### config.mk
export PLATFORM = asap7
export DESIGN_NAME = reg_write_arbiter
export DESIGN_NICKNAME = d
export VERILOG_FILES = /design/src/rtl/reg_write_arbiter.sv
export SDC_FILE = /design/constraint.sdc
export NUM_CORES = 1
export LEC_CHECK = 0
export BUFFER_PORTS_ARGS = -buffer_cell BUFx2_ASAP7_75t_R
export CAP_MARGIN = 25
export CORE_ASPECT_RATIO = 0.9
export CORE_MARGIN = 2
export CORE_UTILIZATION = 27
export CORNER = BC
export CTS_CLUSTER_DIAMETER = 50
export DETAILED_ROUTE_END_ITERATION = 10
export HOLD_SLACK_MARGIN = 5.0
export PLACE_DENSITY = 0.6
export SLEW_MARGIN = 20
export SYNTH_ARGS = -nofsm -noshare
export SYNTH_HDL_FRONTEND = slang
export SYNTH_SLANG_ARGS = --single-unit
### constraint.sdc
# times in ps, capacitances in fF
create_clock -name clk -period 263 [get_ports clk]
set_input_delay 26.3 -clock clk [delete_from_list [all_inputs] [get_ports clk]]
set_output_delay 26.3 -clock clk [all_outputs]
set_load 2 [all_outputs]
### src/rtl/reg_write_arbiter.sv
// reg_write_arbiter: round-robin arbiter sharing the register bank write port
// between two writeback requesters (req 0 = ALU, req 1 = load/immediate).
//
// Ports:
//   clk, rst_n            clock (rising edge), async active-low reset
//   hold                  suppress new grants; an in-flight write still completes
//   reqN_valid/addr/data  requester N write request
//   reqN_ready            requester N accepted this cycle (combinational)
//   write_enable/address/data  registered bank write port
//   pending_mask          one-hot of write_address while write_enable=1, else 0
//   conflict_count        saturating count of cycles with both valid and hold=0
module reg_write_arbiter #(
  parameter int unsigned BITS     = 8,
  parameter int unsigned REG_SIZE = 4,
  parameter int unsigned CNT_BITS = 8,
  localparam int unsigned AW      = (REG_SIZE > 1) ? $clog2(REG_SIZE) : 1
) (
  input  logic                clk,
  input  logic                rst_n,
  input  logic                hold,
  input  logic                req0_valid,
  input  logic [AW-1:0]       req0_addr,
  input  logic [BITS-1:0]     req0_data,
  output logic                req0_ready,
  input  logic                req1_valid,
  input  logic [AW-1:0]       req1_addr,
  input  logic [BITS-1:0]     req1_data,
  output logic                req1_ready,
  output logic                write_enable,
  output logic [AW-1:0]       write_address,
  output logic [BITS-1:0]     write_data,
  output logic [REG_SIZE-1:0] pending_mask,
  output logic [CNT_BITS-1:0] conflict_count
);

  // Priority pointer: 0 favours req 0 on a tie, 1 favours req 1.
  logic            ptr_q;
  logic            grant0_c;
  logic            grant1_c;
  logic            any_grant_c;
  logic [AW-1:0]   win_addr_c;
  logic [BITS-1:0] win_data_c;

  // Grant selection; ties resolved by the pointer, nothing granted under hold.
  always_comb begin
    grant0_c = 1'b0;
    grant1_c = 1'b0;
    if (!hold) begin
      if (req0_valid && (!req1_valid || !ptr_q)) begin
        grant0_c = 1'b1;
      end else if (req1_valid) begin
        grant1_c = 1'b1;
      end
    end
  end

  assign any_grant_c = grant0_c | grant1_c;
  assign win_addr_c  = grant1_c ? req1_addr : req0_addr;
  assign win_data_c  = grant1_c ? req1_data : req0_data;

  // Readys are forced low while reset is asserted.
  assign req0_ready = rst_n & grant0_c;
  assign req1_ready = rst_n & grant1_c;

  // Bank write port register, pending mask and pointer update.
  always_ff @(posedge clk or negedge rst_n) begin
    if (!rst_n) begin
      write_enable  <= 1'b0;
      write_address <= '0;
      write_data    <= '0;
      pending_mask  <= '0;
      ptr_q         <= 1'b0;
    end else begin
      write_enable <= any_grant_c;
      if (any_grant_c) begin
        write_address <= win_addr_c;
        write_data    <= win_data_c;
        pending_mask  <= REG_SIZE'(1) << win_addr_c;
        // Last winner loses the next tie.
        ptr_q         <= grant0_c;
      end else begin
        pending_mask  <= '0;
      end
    end
  end

  // Saturating conflict counter.
  always_ff @(posedge clk or negedge rst_n) begin
    if (!rst_n) begin
      conflict_count <= '0;
    end else if (req0_valid && req1_valid && !hold &&
                 (conflict_count != {CNT_BITS{1'b1}})) begin
      conflict_count <= conflict_count + CNT_BITS'(1);
    end
  end

endmodule
* After elaboration in Yosys (flattened, before gate mapping) *
Cells that the tools add are included.

word-level totals
  input port bits = 25
  word-level logic and storage cells = 28
  register bits = 24

cells by class
  shifts and indexed selects = 1
  reductions and logical operators = 8
  add/subtract/negate cells = 1
  mux-type cells = 8
  equality and inequality tests = 1
  bitwise gates (word level) = 3

operators with widths
  operator                                          count
  adder 8 x 1 -> 8 bit (second input constant)      1
  2-to-1 mux 8 bit                                  1
  != test 8 bit (second input constant)             1
  2-to-1 mux 1 bit                                  5
  logical AND 1 bit                                 4
  2-to-1 mux 4 bit                                  1
  << shifter 1 x 2 -> 4 bit (first input constant)  1
  logical NOT 1 bit                                 3
  bitwise AND 1 bit                                 2
  2-to-1 mux 2 bit                                  1
  logical OR 1 bit                                  1
  bitwise OR 1 bit                                  1

* Logic depth before layout (Yosys ltp) *
Gate-level depths: netlist (run 1).

  word-level depth = 8
  mapped depth = 6
  gate-level depth less buffers = 4

* Worst setup path after synthesis (run 1) *
No wires, ideal clock.

  kind = reg-to-reg
  from = reg conflict_count[2]
  to = reg conflict_count[6]
  slack = 87.0 ps
  arrival = 171.2 ps
  stages on the path, launching flop included = 6
  library setup time = 4.8 ps
  path buffers = 1
  data required time = 258.2 ps
  path through = DFFASRHQNx1 -> OR4x1 -> OR4x1 -> BUFx6f -> OR4x1 -> AND2x4

between the ends
  longest elaborated chain between the ends = 2
  elaborated cells on any way between the ends = 3

ends and longest elaborated chain
  what                                                                          RTL line  text
  start, declared                                                               33        output logic [CNT_BITS-1:0] conflict_count
  start signal, assigned                                                        93        conflict_count <= conflict_count + CNT_BITS'(1);
  parallel branches: the longest is 2 deep, another holds adder 8 x 1 -> 8 bit  n/a

Several ways; the timed one is not identified.
A chain may end at the register's enable or synchronous reset.

* Worst setup path in the final report (run 1) *
  from = reg ptr_q
  to = out req1_ready

between the ends
  longest elaborated chain between the ends = 6

ends and longest elaborated chain
  what                    RTL line  text
  start, declared         37        logic ptr_q;
  start signal, assigned  80        ptr_q <= grant0_c;
  logical NOT 1 bit       49        if (req0_valid && (!req1_valid || !ptr_q)) begin
  logical OR 1 bit        49
  logical AND 1 bit       49
  2-to-1 mux 1 bit        49
  2-to-1 mux 1 bit        48        if (!hold) begin
  bitwise AND 1 bit       63        assign req1_ready = rst_n & grant1_c;
  end, declared           28        output logic req1_ready,

No other way between the ends.

==> results summary, run 1 <==
The required time at the endpoint of the critical path is 237 ps. The setup path with the least slack is of type reg2out. Synthesis produced 147 cells. The highest ir drop seen on vdd came out at 3.36 mV. Adding up every negative setup slack in the final design gives 0 ps. The total wire length after detailed routing is 455 um.

The die covers 156 sq um. In the final design database the tool counted 242 nets. The worst slew slack as a fraction of its limit is 73.0%.

The count of yosys warnings during synthesis is 1. The final hold violation count is 0. In this run, distinct cell masters in the synthesized netlist total 26.

TritonCTS built the clock tree. The total power per unit cell area came out at 17300 nW/um^2. The sum of buffers and inverters on the critical path is 1.

Summed over all layers, the global routing overflow is 0. The clock input transition at the sequential cells of the worst setup and hold paths came out at 30 ps. The total number of clock tree sinks is 24. The biggest fanout along the worst timing path is 12.

CTS placed an instance of BUFx2 at the clock tree root. The power consumption came out at 441 uW. The share of the clock period used by the worst path after layout is 77.6%. The number of input and output port buffers inserted is 49. The first detailed-routing pass took 3 iterations. Among cell families on the critical path, the largest total delay comes from simple AND/OR/NAND/NOR gates. The clock latency at the later pin of the worst-skew pair is 36 ps. Relative to the synthesized area, the layout overhead comes to 31.1%. Clock skew on the completed layout was measured at 3.01 ps. Measured along the y axis, the die boundary spans 12.1 um.

The final number of max-transition violations came to 0. The number of violations of the max-capacitance limit is 0. For this design, the slowest cell found on the critical path is DFFASRHQNx1. The number of CTS-inserted buffers came out at 3. The via count of the first global-routing pass is 1409.

Setup violations remaining at the end of the flow were counted as 0. The vias after detailed routing is 1511. The weighted congestion reported at the end of routability-driven placement came out at 0.526. Entering global routing, the biggest net connects 27 pins. For the pin with the worst max-slew slack, the measured transition is 86.5 ps. The delay of the slowest cell on the worst path came out at 58 ps.

The average instance in the mapped netlist occupies 0.133 sq um. The critical path goes through NAND2x1, AND4x1, BUFx2. For this configuration, the core starts out at a cell density of 28.1%. The first global-routing pass estimated 735 um of wire. The number of filler cells placed in the layout came out at 395.

The portion of the post-synthesis area used by sequential elements came out at 46.6%. The endpoint arrival time on the critical path came out at 178 ps. The fraction of layout instances using a drive strength above 1 came out at 38.0%.

The critical path launch point type is a flip-flop. In the routed layout, each cell is associated on average with a via count of 5.51. The aggregate global-route resource usage is 3.62%. The remaining antenna violation count after routing is 0. The number of resized instances in the post-cts repair step is 0. The class of the tightest hold or removal check is in2async. The final period demand of the worst path came out at 204 ps. Setup repair after global routing left no endpoint under its margin.

In the synthesized netlist the async set-or-reset flop fraction comes to 100%. The flop and latch count out of synthesis is 24. The total number of placement rows came out at 29. The detailed router finished its first iteration with 26 violations. The number of levels in the clock H-tree came out at 1. The final standard cell utilization of the core came out at 36.9%. The half-perimeter wire length after placement is 369 um. The DRC violation count after routing came out at 0. The summed instance area of the synthesized netlist came out at 19.5 sq um.

Among all flip-flop cells after synthesis, the most frequent one is DFFASRHQNx1. The floorplan step defined a core boundary enclosing 69.3 sq um. The average wire length per cell after detail routing is 1.66 um. For this design the top-level I/O count stands at 50.

Summed over all cells, the static leakage comes to 0.0122 uW. Derived from the worst setup path, the maximum achievable clock frequency is 4.90 GHz. The repair_antennas step left the layout with diodes totalling 0.

The longest clock path from root to sink contains 2 buffers. STA classifies the critical path endpoint as an output pin. The floorplan die width came out at 13.0 um.

The run finished with clean final reports.
==> cell families (layout without fill, tap and decap cells) <==
group,Yosys count,after routing,share of synthesized area [%]
other,1,24,0.224
XOR/XNOR,2,2,1.64
AND/OR/NAND/NOR,46,46,22.9
AO/OA/AOI/OAI,34,34,17.7
flip-flops,24,24,46.6
buffers and inverters,40,86,10.8
==> registers in the layout, summed over array words and instances, names as in the netlist <==
name and cells:
conflict_count 8, write_data 8, pending_mask 4, write_address 2, ptr_q 1, write_enable 1
==> layout make-up <==
| type | instances | area, sq um | share of cell area (%) |
|---|---|---|---|
| Clock buffer | 4 | 0.394 | 1.54 |
| Inverter | 31 | 1.36 | 5.30 |
| Multi-Input combinational cell | 82 | 8.25 | 32.3 |
| Sequential cell | 24 | 9.10 | 35.6 |
| Tap cell | 58 | 1.69 | 6.61 |
| Tie cell | 24 | 1.05 | 4.10 |
| Timing Repair Buffer | 51 | 3.73 | 14.6 |
==> power breakdown <==
group          total [uW]  internal [uW]  switching, uW
clock                74.9           32.8           42.1
sequential            195            158           36.3
combinational         172           90.8           81.1
==> placed cells by master (no fill, tap or decap), drive strengths merged, types with 3 or more instances in the layout <==
cell | Yosys | routed
AND4 | 11 | 11
TIEHI | 1 | 24
NAND2 | 12 | 12
OA21 | 13 | 13
INV | 31 | 31
BUF | 9 | 55
AND2 | 5 | 5
DFFASRHQN | 24 | 24
AO21 | 12 | 12
NOR2 | 4 | 4
OA211 | 4 | 4
AOI21 | 3 | 3
OR4 | 6 | 6
==> timing repair <==
action                                 CTS  global route
hold buffers                             1             0
endpoints found under the hold margin   24             0
setup buffers                            0             0
==> Yosys cell counts (2+ instances only) <==
library cell	number	share of area, %
AND4x1	11	5.8
NAND2x1	12	5.4
NOR2x1	4	1.8
AOI21x1	3	1.8
AND2x2	4	1.8
BUFx3	2	0.90
INVx1	31	7.0
BUFx2	6	2.2
OR4x1	6	3.1
OA211x2	4	2.4
DFFASRHQNx1	24	47
OA21x2	13	6.8
AND3x1	2	0.90
XNOR2x2	2	1.6
AO21x1	12	5.4
==> stage by stage <==
step           instances  area [sq um]  hold slack [ps]  setup slack, ps
2_1_floorplan        170          20.5             9.40             87.0
3_3_place_gp         269          25.1             39.4             70.9
3_5_place_dp         269          25.1             39.7             66.1
4_1_cts              274          25.6             7.29             57.5
5_1_grt              274          25.6             8.03             51.7
6_report             274          25.6             7.69             58.9
==> layer usage <==
metal,wire [um],global-route usage [%],vias to the layer above
M1,-,-,594
M5,34,1.69,0
M3,199,6.36,94
M6,0,0,0
M7,0,0,-
M2,164,7.54,790
M4,57,2.34,33
==> final timing paths <==
| check | from | to | slack [ps] | depth (start not counted) |
|---|---|---|---|---|
| setup / recovery | ptr_q | req1_ready | 59 | 3 |
| hold / removal | rst_n | conflict_count[0] | 8 | 2 |
| setup reg to reg | ptr_q | pending_mask[3] | 62 | 4 |
| hold reg to reg | write_address[0] | write_address[0] | 40 | 1 |
| max in group asynchronous | rst_n | write_address[0] | 233 | 2 |
| min in group clk | req0_addr[1] | pending_mask[0] | 8 | 3 |
No activity file was read; power rests on OpenSTA's default activity.
==> inputs of run 2 (changes only) <==
--- a/config.mk
+++ b/config.mk
@@ -14,7 +14,7 @@
 export CTS_CLUSTER_DIAMETER = 50
 export DETAILED_ROUTE_END_ITERATION = 10
 export HOLD_SLACK_MARGIN = 5.0
-export PLACE_DENSITY = 0.6
+export PLACE_DENSITY = 0.62
 export SLEW_MARGIN = 20
 export SYNTH_ARGS = -nofsm -noshare
 export SYNTH_HDL_FRONTEND = slang
==> constraint.sdc (replaced) <==
# times in ps, capacitances in fF
create_clock -name clk -period 170 [get_ports clk]
set_input_delay 17 -clock clk [delete_from_list [all_inputs] [get_ports clk]]
set_output_delay 17 -clock clk [all_outputs]
set_load 2 [all_outputs]
==> run 2 against run 1 <==
  * Flip-flop and latch count did not move
  * Largest power group is now combinational logic
  * Total power rose by 64%
  * Via count rose by 6.5%
  * Combinational power rose by 110%
  * Critical path depth rose by 1
  * Setup slack got worse by 57 ps
  * Design area rose by 8.8%
  * Worst hold slack improved by 0.34 ps
  * Non-clock buffer count rose by 28
==> results summary, run 2 (synthesis results as in run 1) <==
The post-synthesis to final-layout area growth came out at 42.7%. The delay of the slowest cell on the worst path is 49 ps (-9 ps). The area taken by flip-flops and latches came out at 9.10 sq um (unchanged). The maximum frequency from static timing analysis is 5.93 GHz. The total number of clock tree sinks came out at 24 (unchanged).

The critical path goes through NAND2x1, BUFx3, AND4x1, BUFx3. The fraction of layout instances using a drive strength above 1 came out at 45.5% (+7.5 points). The final hold violation count came out at 0 (unchanged). The total power per unit cell area is 26000 nW/um^2 (+51%). The setup violation total in the final timing report is 0 (unchanged). The total inserted antenna cells was 0 (unchanged). The number of filler cells placed in the layout came out at 402 (+1.8%). The floorplan die width came out at 13.0 um (unchanged).

The final critical path takes up 99.1% of the cycle. The cell leakage power is 0.0140 uW (+15%). The number of levels in the clock H-tree is 1 (unchanged). The worst-case setup margin in the final layout is 1.49 ps (-57.4 ps). The total die area came to 156 sq um (unchanged). The highest ir drop seen on vdd came out at 5.12 mV (+52%). The clock input transition at the sequential cells of the worst setup and hold paths came out at 32 ps (+2 ps). The final period demand of the worst path is 169 ps. The worst slew slack as a fraction of its limit came out at 86.2% (+13 points). The area of all placed cells without fillers came to 27.8 sq um (+8.8%). The initial DRC count is 33 (+27%). The remaining antenna violation count after routing came out at 0 (unchanged). The minimum setup slack after placement is 5.15 ps (-61.0 ps). The capturing element type of the critical path is an output pin. The worst setup path is launched from a flip-flop.

The final number of max-transition violations is 0 (unchanged). The clock latency at the later pin of the worst-skew pair is 37 ps (about the same). The power consumption came out at 724 uW (+64%). The placeable core region came out at 69.3 sq um (unchanged). Setup repair after global routing could not meet its margin everywhere.

The number of violations of the max-capacitance limit came to 0 (unchanged). The flow ran to the end, and the final reports show no timing, DRC or antenna violations. The library cell used most frequently in the layout, excluding fill and tap cells, is BUFx2.

The DRC violation count after routing is 0 (unchanged). The average wire length per cell after detail routing is 1.56 um (-6.1%). The number of CTS-inserted buffers is 3 (unchanged).

The first-pass GRT wire length is 763 um (+3.8%). The aggregate global-route resource usage came out at 3.77% (+0.15 points). The clock tree skew after final layout is 3.47 ps (+0.461 ps).

The net count reported at finish came to 270 (+12%). The die outline height is 12.1 um (unchanged). The area of the multi-input gates came out at 8.27 sq um (+0.18%).

The I/O pin count is 50 (unchanged). Leaving out fill and tap cells, the most frequent cells in the layout are BUFx2 (64), INVx1 (31), DFFASRHQNx1 (24), TIEHIx1 (24), BUFx3 (17). The worst hold path belongs to the class in2reg. The endpoint arrival time on the critical path is 152 ps (-26 ps). The weighted congestion reported at the end of routability-driven placement was 0.546 (+3.8%). The starting utilization of the core area was 28.1% (unchanged). The deepest clock path buffer count is 2 (unchanged). The via-per-instance ratio came out at 5.33 (-3.4%).

The vias after detailed routing was 1609 (+6.5%). The via count of the first global-routing pass came out at 1527 (+8.4%). The total wire length after detailed routing is 471 um (+3.5%). The final cell count without fillers is 302 (+10%).

The measured slew at the worst slew-check pin is 44.0 ps (-42.5 ps). The pin count of the biggest net entering global routing came out at 21 (-22%). The largest registers in the layout are conflict_count (8), write_data (8), pending_mask (4).

The required time at the endpoint of the critical path is 153 ps (-84 ps). The sum of negative setup slack came out at 0 ps (unchanged). The number of input and output port buffers inserted came out at 49 (unchanged). Among all stages on the critical path, the largest delay is contributed by DFFASRHQNx1.

The half-perimeter wire length after placement came out at 386 um (+4.7%). The total number of placement rows came to 29 (unchanged). The total grt overflow came to 0 (unchanged). The cell area after placement came to 26.4 sq um (+5.1%). The most common cell type on the critical path is BUFx3. The length of the first detailed-routing pass in iterations came out at 3 (unchanged).

The biggest fanout along the worst timing path came out at 2 (-10). The number of placed cells counting well taps is 283 (+5.2%). TritonCTS built the clock tree. The critical path in this run is classified as reg2out. The cell sitting at the root of the clock tree is a BUFx2.
[run 2: changes by cell type in the layout (fill, tap and decap cells not counted), sizes merged]
cell	delta
BUF	+27
INV	+1
[run 2: what timing repair did]
item                       4_1_cts  5_1_grt
setup endpoints to repair        1        3
resized for setup                1        1
hold buffers                    13        0
pin swaps                        1        1
setup buffers                    2        0
hold endpoints to repair        19        0
[run 2: final cells by class]
class,instances,area share [%]
flip-flops and latches,24,32.7
multi-input cells,82,29.7
repair buffers,79,21.8
well taps,58,6.08
inverters,31,4.87
tie cells,24,3.77
clock buffers,3,0.786
clock inverters,1,0.262
[run 2: report_power, final]
part	switching [uW]	leakage, uW	total (uW)	internal [uW]
Combinational	169	0.0110	357	188
Sequential	26.8	0.00285	271	245
Clock	68.2	0.000179	95.9	27.7
[run 2: critical path, delay by kind of cell (launching register included)]
family	cells	cell delay [ps]
buf+inv	2	29
flops	1	49
simple gates	2	36
[run 2: path summary, 6_finish.rpt]
check	startpoint	end	slack [ps]	depth (start not counted)
worst max register to register	conflict_count[1]	conflict_count[6]	7	4
max in group asynchronous	rst_n	write_enable	139	4
worst min-delay path	hold	conflict_count[2]	8	3
worst max-delay path	ptr_q	req1_ready	1	4
min in group asynchronous	rst_n	ptr_q	13	4
worst min register to register	write_address[0]	write_address[0]	40	1
[run 2: stage by stage]
stage	hold slack, ps	util (%)
2_1_floorplan	0.0965	-
3_3_place_gp	21.7	38.1
3_5_place_dp	21.8	38.1
4_1_cts	7.41	40.1
5_1_grt	7.34	40.1
6_report	8.04	40.1
[run 2: metal layers]
metal  up-vias  GRT usage [%]  wire length, um  share of wire (%)
M1         650              -                -                  -
M2         859           7.63              176                 37
M3          68           7.09              216                 46
M4          32           1.93               39                8.3
M5           0           1.89               37                7.9
M6           0              0                0                  0
M7           -              0                0                  0
==> inputs of run 3 (changes only) <==
--- a/config.mk
+++ b/config.mk
@@ -9,12 +9,12 @@
 export CAP_MARGIN = 25
 export CORE_ASPECT_RATIO = 0.9
 export CORE_MARGIN = 2
-export CORE_UTILIZATION = 27
+export CORE_UTILIZATION = 34
 export CORNER = BC
 export CTS_CLUSTER_DIAMETER = 50
 export DETAILED_ROUTE_END_ITERATION = 10
 export HOLD_SLACK_MARGIN = 5.0
-export PLACE_DENSITY = 0.62
+export PLACE_DENSITY = 0.71
 export SLEW_MARGIN = 20
 export SYNTH_ARGS = -nofsm -noshare
 export SYNTH_HDL_FRONTEND = slang
==> constraint.sdc (replaced) <==
# times in ps, capacitances in fF
create_clock -name clk -period 170 [get_ports clk]
set_input_delay 8.5 -clock clk [delete_from_list [all_inputs] [get_ports clk]]
set_output_delay 8.5 -clock clk [all_outputs]
set_load 5 [all_outputs]
==> run 3 against run 2 <==
  * Design area is 0.84% higher
  * Clock skew is 0.38 ps lower
  * Sequential power hardly changed
  * Utilization is 11 points higher
  * Via count is 0.62% lower
  * Critical path depth stayed put
  * Clock-buffer cell count stayed put
  * Maximum frequency is 1.8% higher
  * Worst hold slack worse by 2.3 ps
  * Clock power is 1% lower
  * Critical endpoint unchanged
  * Largest power group unchanged
==> results summary, run 3 (synthesis results as in run 1) <==
The run finished with clean final reports. The clock tree skew after final layout is 3.09 ps (-0.382 ps). The remaining antenna violation count after routing is 0 (unchanged).

The biggest fanout along the worst timing path is 2 (unchanged). The area taken by flip-flops and latches was 9.10 sq um (unchanged). The worst setup path is captured at an output pin. The total number of clock tree sinks is 24 (unchanged). The cell leakage power was 0.0143 uW (+1.6%).

The library cells used most frequently in the layout, excluding fill and tap cells, are BUFx2 (69), INVx1 (31), DFFASRHQNx1 (24), TIEHIx1 (24), BUFx3 (16). The M3 usage came out at 8.20% (+1.1 points). The number of levels in the clock H-tree is 1 (unchanged). The deepest clock path buffer count came out at 2 (unchanged). The wire length on M3 came to 204 um (-5.6%). The half-perimeter wire length after placement came out at 368 um (-4.7%). The sum of negative setup slack came out at 0 ps (unchanged). The area of the multi-input gates came out at 8.40 sq um (+1.6%). The min-delay analysis places its worst path in the category in2reg. The global routing usage on M4 came out at 1.16% (-0.77 points).

The number of placed cells counting well taps is 276 (-2.5%). The critical setup path kind is reg2out. The total number of placement rows came out at 26 (-10%). The weighted congestion reported at the end of routability-driven placement came out at 0.531 (-2.8%).

The fraction of layout instances using a drive strength above 1 came out at 46.8% (+1.3 points). The final period demand of the worst path is 166 ps (-2.93 ps). The die outline height came out at 11.2 um (-7.3%). The power consumption came out at 774 uW (+7.0%). The I/O pin count came to 50 (unchanged). The routed length on M2 was 160 um (-9.1%).

The total wire length after detailed routing is 443 um (-5.9%). Setup repair after global routing left no endpoint under its margin. TritonCTS built the clock tree. The M4 routed wirelength came out at 34 um (-13%). The number of CTS-inserted buffers is 3 (unchanged). The total grt overflow came out at 0 (unchanged).

The number of filler cells placed in the layout is 330 (-18%). CTS placed an instance of BUFx2 at the clock tree root. The number of violations of the max-capacitance limit came to 0 (unchanged).

The worst-case setup margin in the final layout came out at 4.42 ps (+2.93 ps). The total die area is 134 sq um (-14%). The M2 global-route usage was 7.73% (+0.099 points). The minimum setup slack after placement came out at 5.73 ps (+0.577 ps). The clock latency at the later pin of the worst-skew pair was 37 ps (about the same). The worst slew slack as a fraction of its limit was 80.8% (-5.5 points). The measured slew at the worst slew-check pin is 61.6 ps (+17.6 ps). The DRC violation count after routing was 0 (unchanged). The total inserted antenna cells is 0 (unchanged). The aggregate global-route resource usage came out at 4.06% (+0.29 points).

The clock input transition at the sequential cells of the worst setup and hold paths came out at 31 ps (about the same). The most frequent standard cell in the layout excluding fill and tap cells is BUFx2. The endpoint arrival time on the critical path is 157 ps (+6 ps). The via-per-instance ratio is 5.33 (about the same). STA classifies the critical path startpoint as a flip-flop.

The most heavily used metal layer in global routing is M3. The final number of max-transition violations came out at 0 (unchanged). The final hold violation count is 0 (unchanged). The via count of the first global-routing pass is 1584 (+3.7%). The number of input and output port buffers inserted was 49 (unchanged). The maximum frequency from static timing analysis came out at 6.04 GHz (+1.8%). The floorplan die width is 12.0 um (-7.5%). Compared with the post-synthesis result, the final layout area differs by 43.9%. The vias after detailed routing is 1599 (-0.62%). The net count reported at finish is 274 (+1.5%). The average wire length per cell after detail routing came out at 1.48 um (-5.3%). The length of the first detailed-routing pass in iterations came out at 2 (-1). The final cell count without fillers came out at 300 (-0.66%). The total power per unit cell area came out at 27600 nW/um^2 (+6.1%). The placeable core region came out at 55.3 sq um (-20%).

The first-pass GRT wire length came to 711 um (-6.8%). The largest registers in the layout are conflict_count (8), write_data (8), pending_mask (4). The initial DRC count was 43 (+30%).

The pin count of the biggest net entering global routing is 16 (-24%). The starting utilization of the core area is 35.2% (+7.1 points). The final standard cell utilization of the core came out at 50.7% (+11 points). The setup violation total in the final timing report is 0 (unchanged). The required time at the endpoint of the critical path is 162 ps (+9 ps). The share of the clock period used by the worst path after layout came to 97.4% (-1.7 points).

The highest ir drop seen on vdd is 5.95 mV (+16%).
[run 3: layout make-up]
cell class              instances  area share (%)
clock buffers                   3           0.779
clock inverters                 1           0.260
inverters                      31            4.83
multi-input cells              82            29.9
flip-flops and latches         24            32.4
well taps                      52            5.40
tie cells                      24            3.74
repair buffers                 83            22.6
[run 3: power by group]
| part | total (uW) | switching, uW | internal [uW] | leakage (uW) |
|---|---|---|---|---|
| sequential | 272 | 27.3 | 245 | 0.00285 |
| combinational | 408 | 217 | 191 | 0.0112 |
| clock | 94.6 | 66.9 | 27.7 | 0.000179 |
| total | 774 | 311 | 463 | 0.0143 |
[run 3: final timing paths]
check	startpoint	end	slack (ps)	depth (start not counted)
setup reg to reg	conflict_count[0]	conflict_count[7]	7	4
setup / recovery	ptr_q	req1_ready	4	4
hold / removal	req1_data[4]	write_data[4]	6	4
hold reg to reg	write_address[0]	write_address[0]	40	1
min in group asynchronous	rst_n	write_data[4]	15	5
max in group asynchronous	rst_n	conflict_count[2]	137	5
[run 3: layer usage]
metal,up-vias,share of wire (%)
M1,657,-
M2,818,36
M7,-,0
M5,0,9.9
M4,33,7.7
M3,91,46
M6,0,0
[run 3: timing repair]
action                     4_1_cts  5_1_grt
setup endpoints to repair        1        5
resized for setup                0        3
setup buffers                    2        0
hold endpoints to repair        39        0
pin swaps                        1        0
hold buffers                    18        0
[run 3: per-stage QoR]
stage | hold WS (ps) | cell area (sq um)
2_1_floorplan | -8.40 | 20.5
3_5_place_dp | 13.4 | 26.1
5_1_grt | 5.22 | 28.1
3_3_place_gp | 13.2 | 26.1
4_1_cts | 5.30 | 27.9
6_report | 5.78 | 28.1
[run 3: worst max-delay path, stage by stage (launching register included)]
cell and delay (ps):
DFFASRHQNx1 49, NAND2x1 15, BUFx3 15, AND4x1 22, BUFx3 18
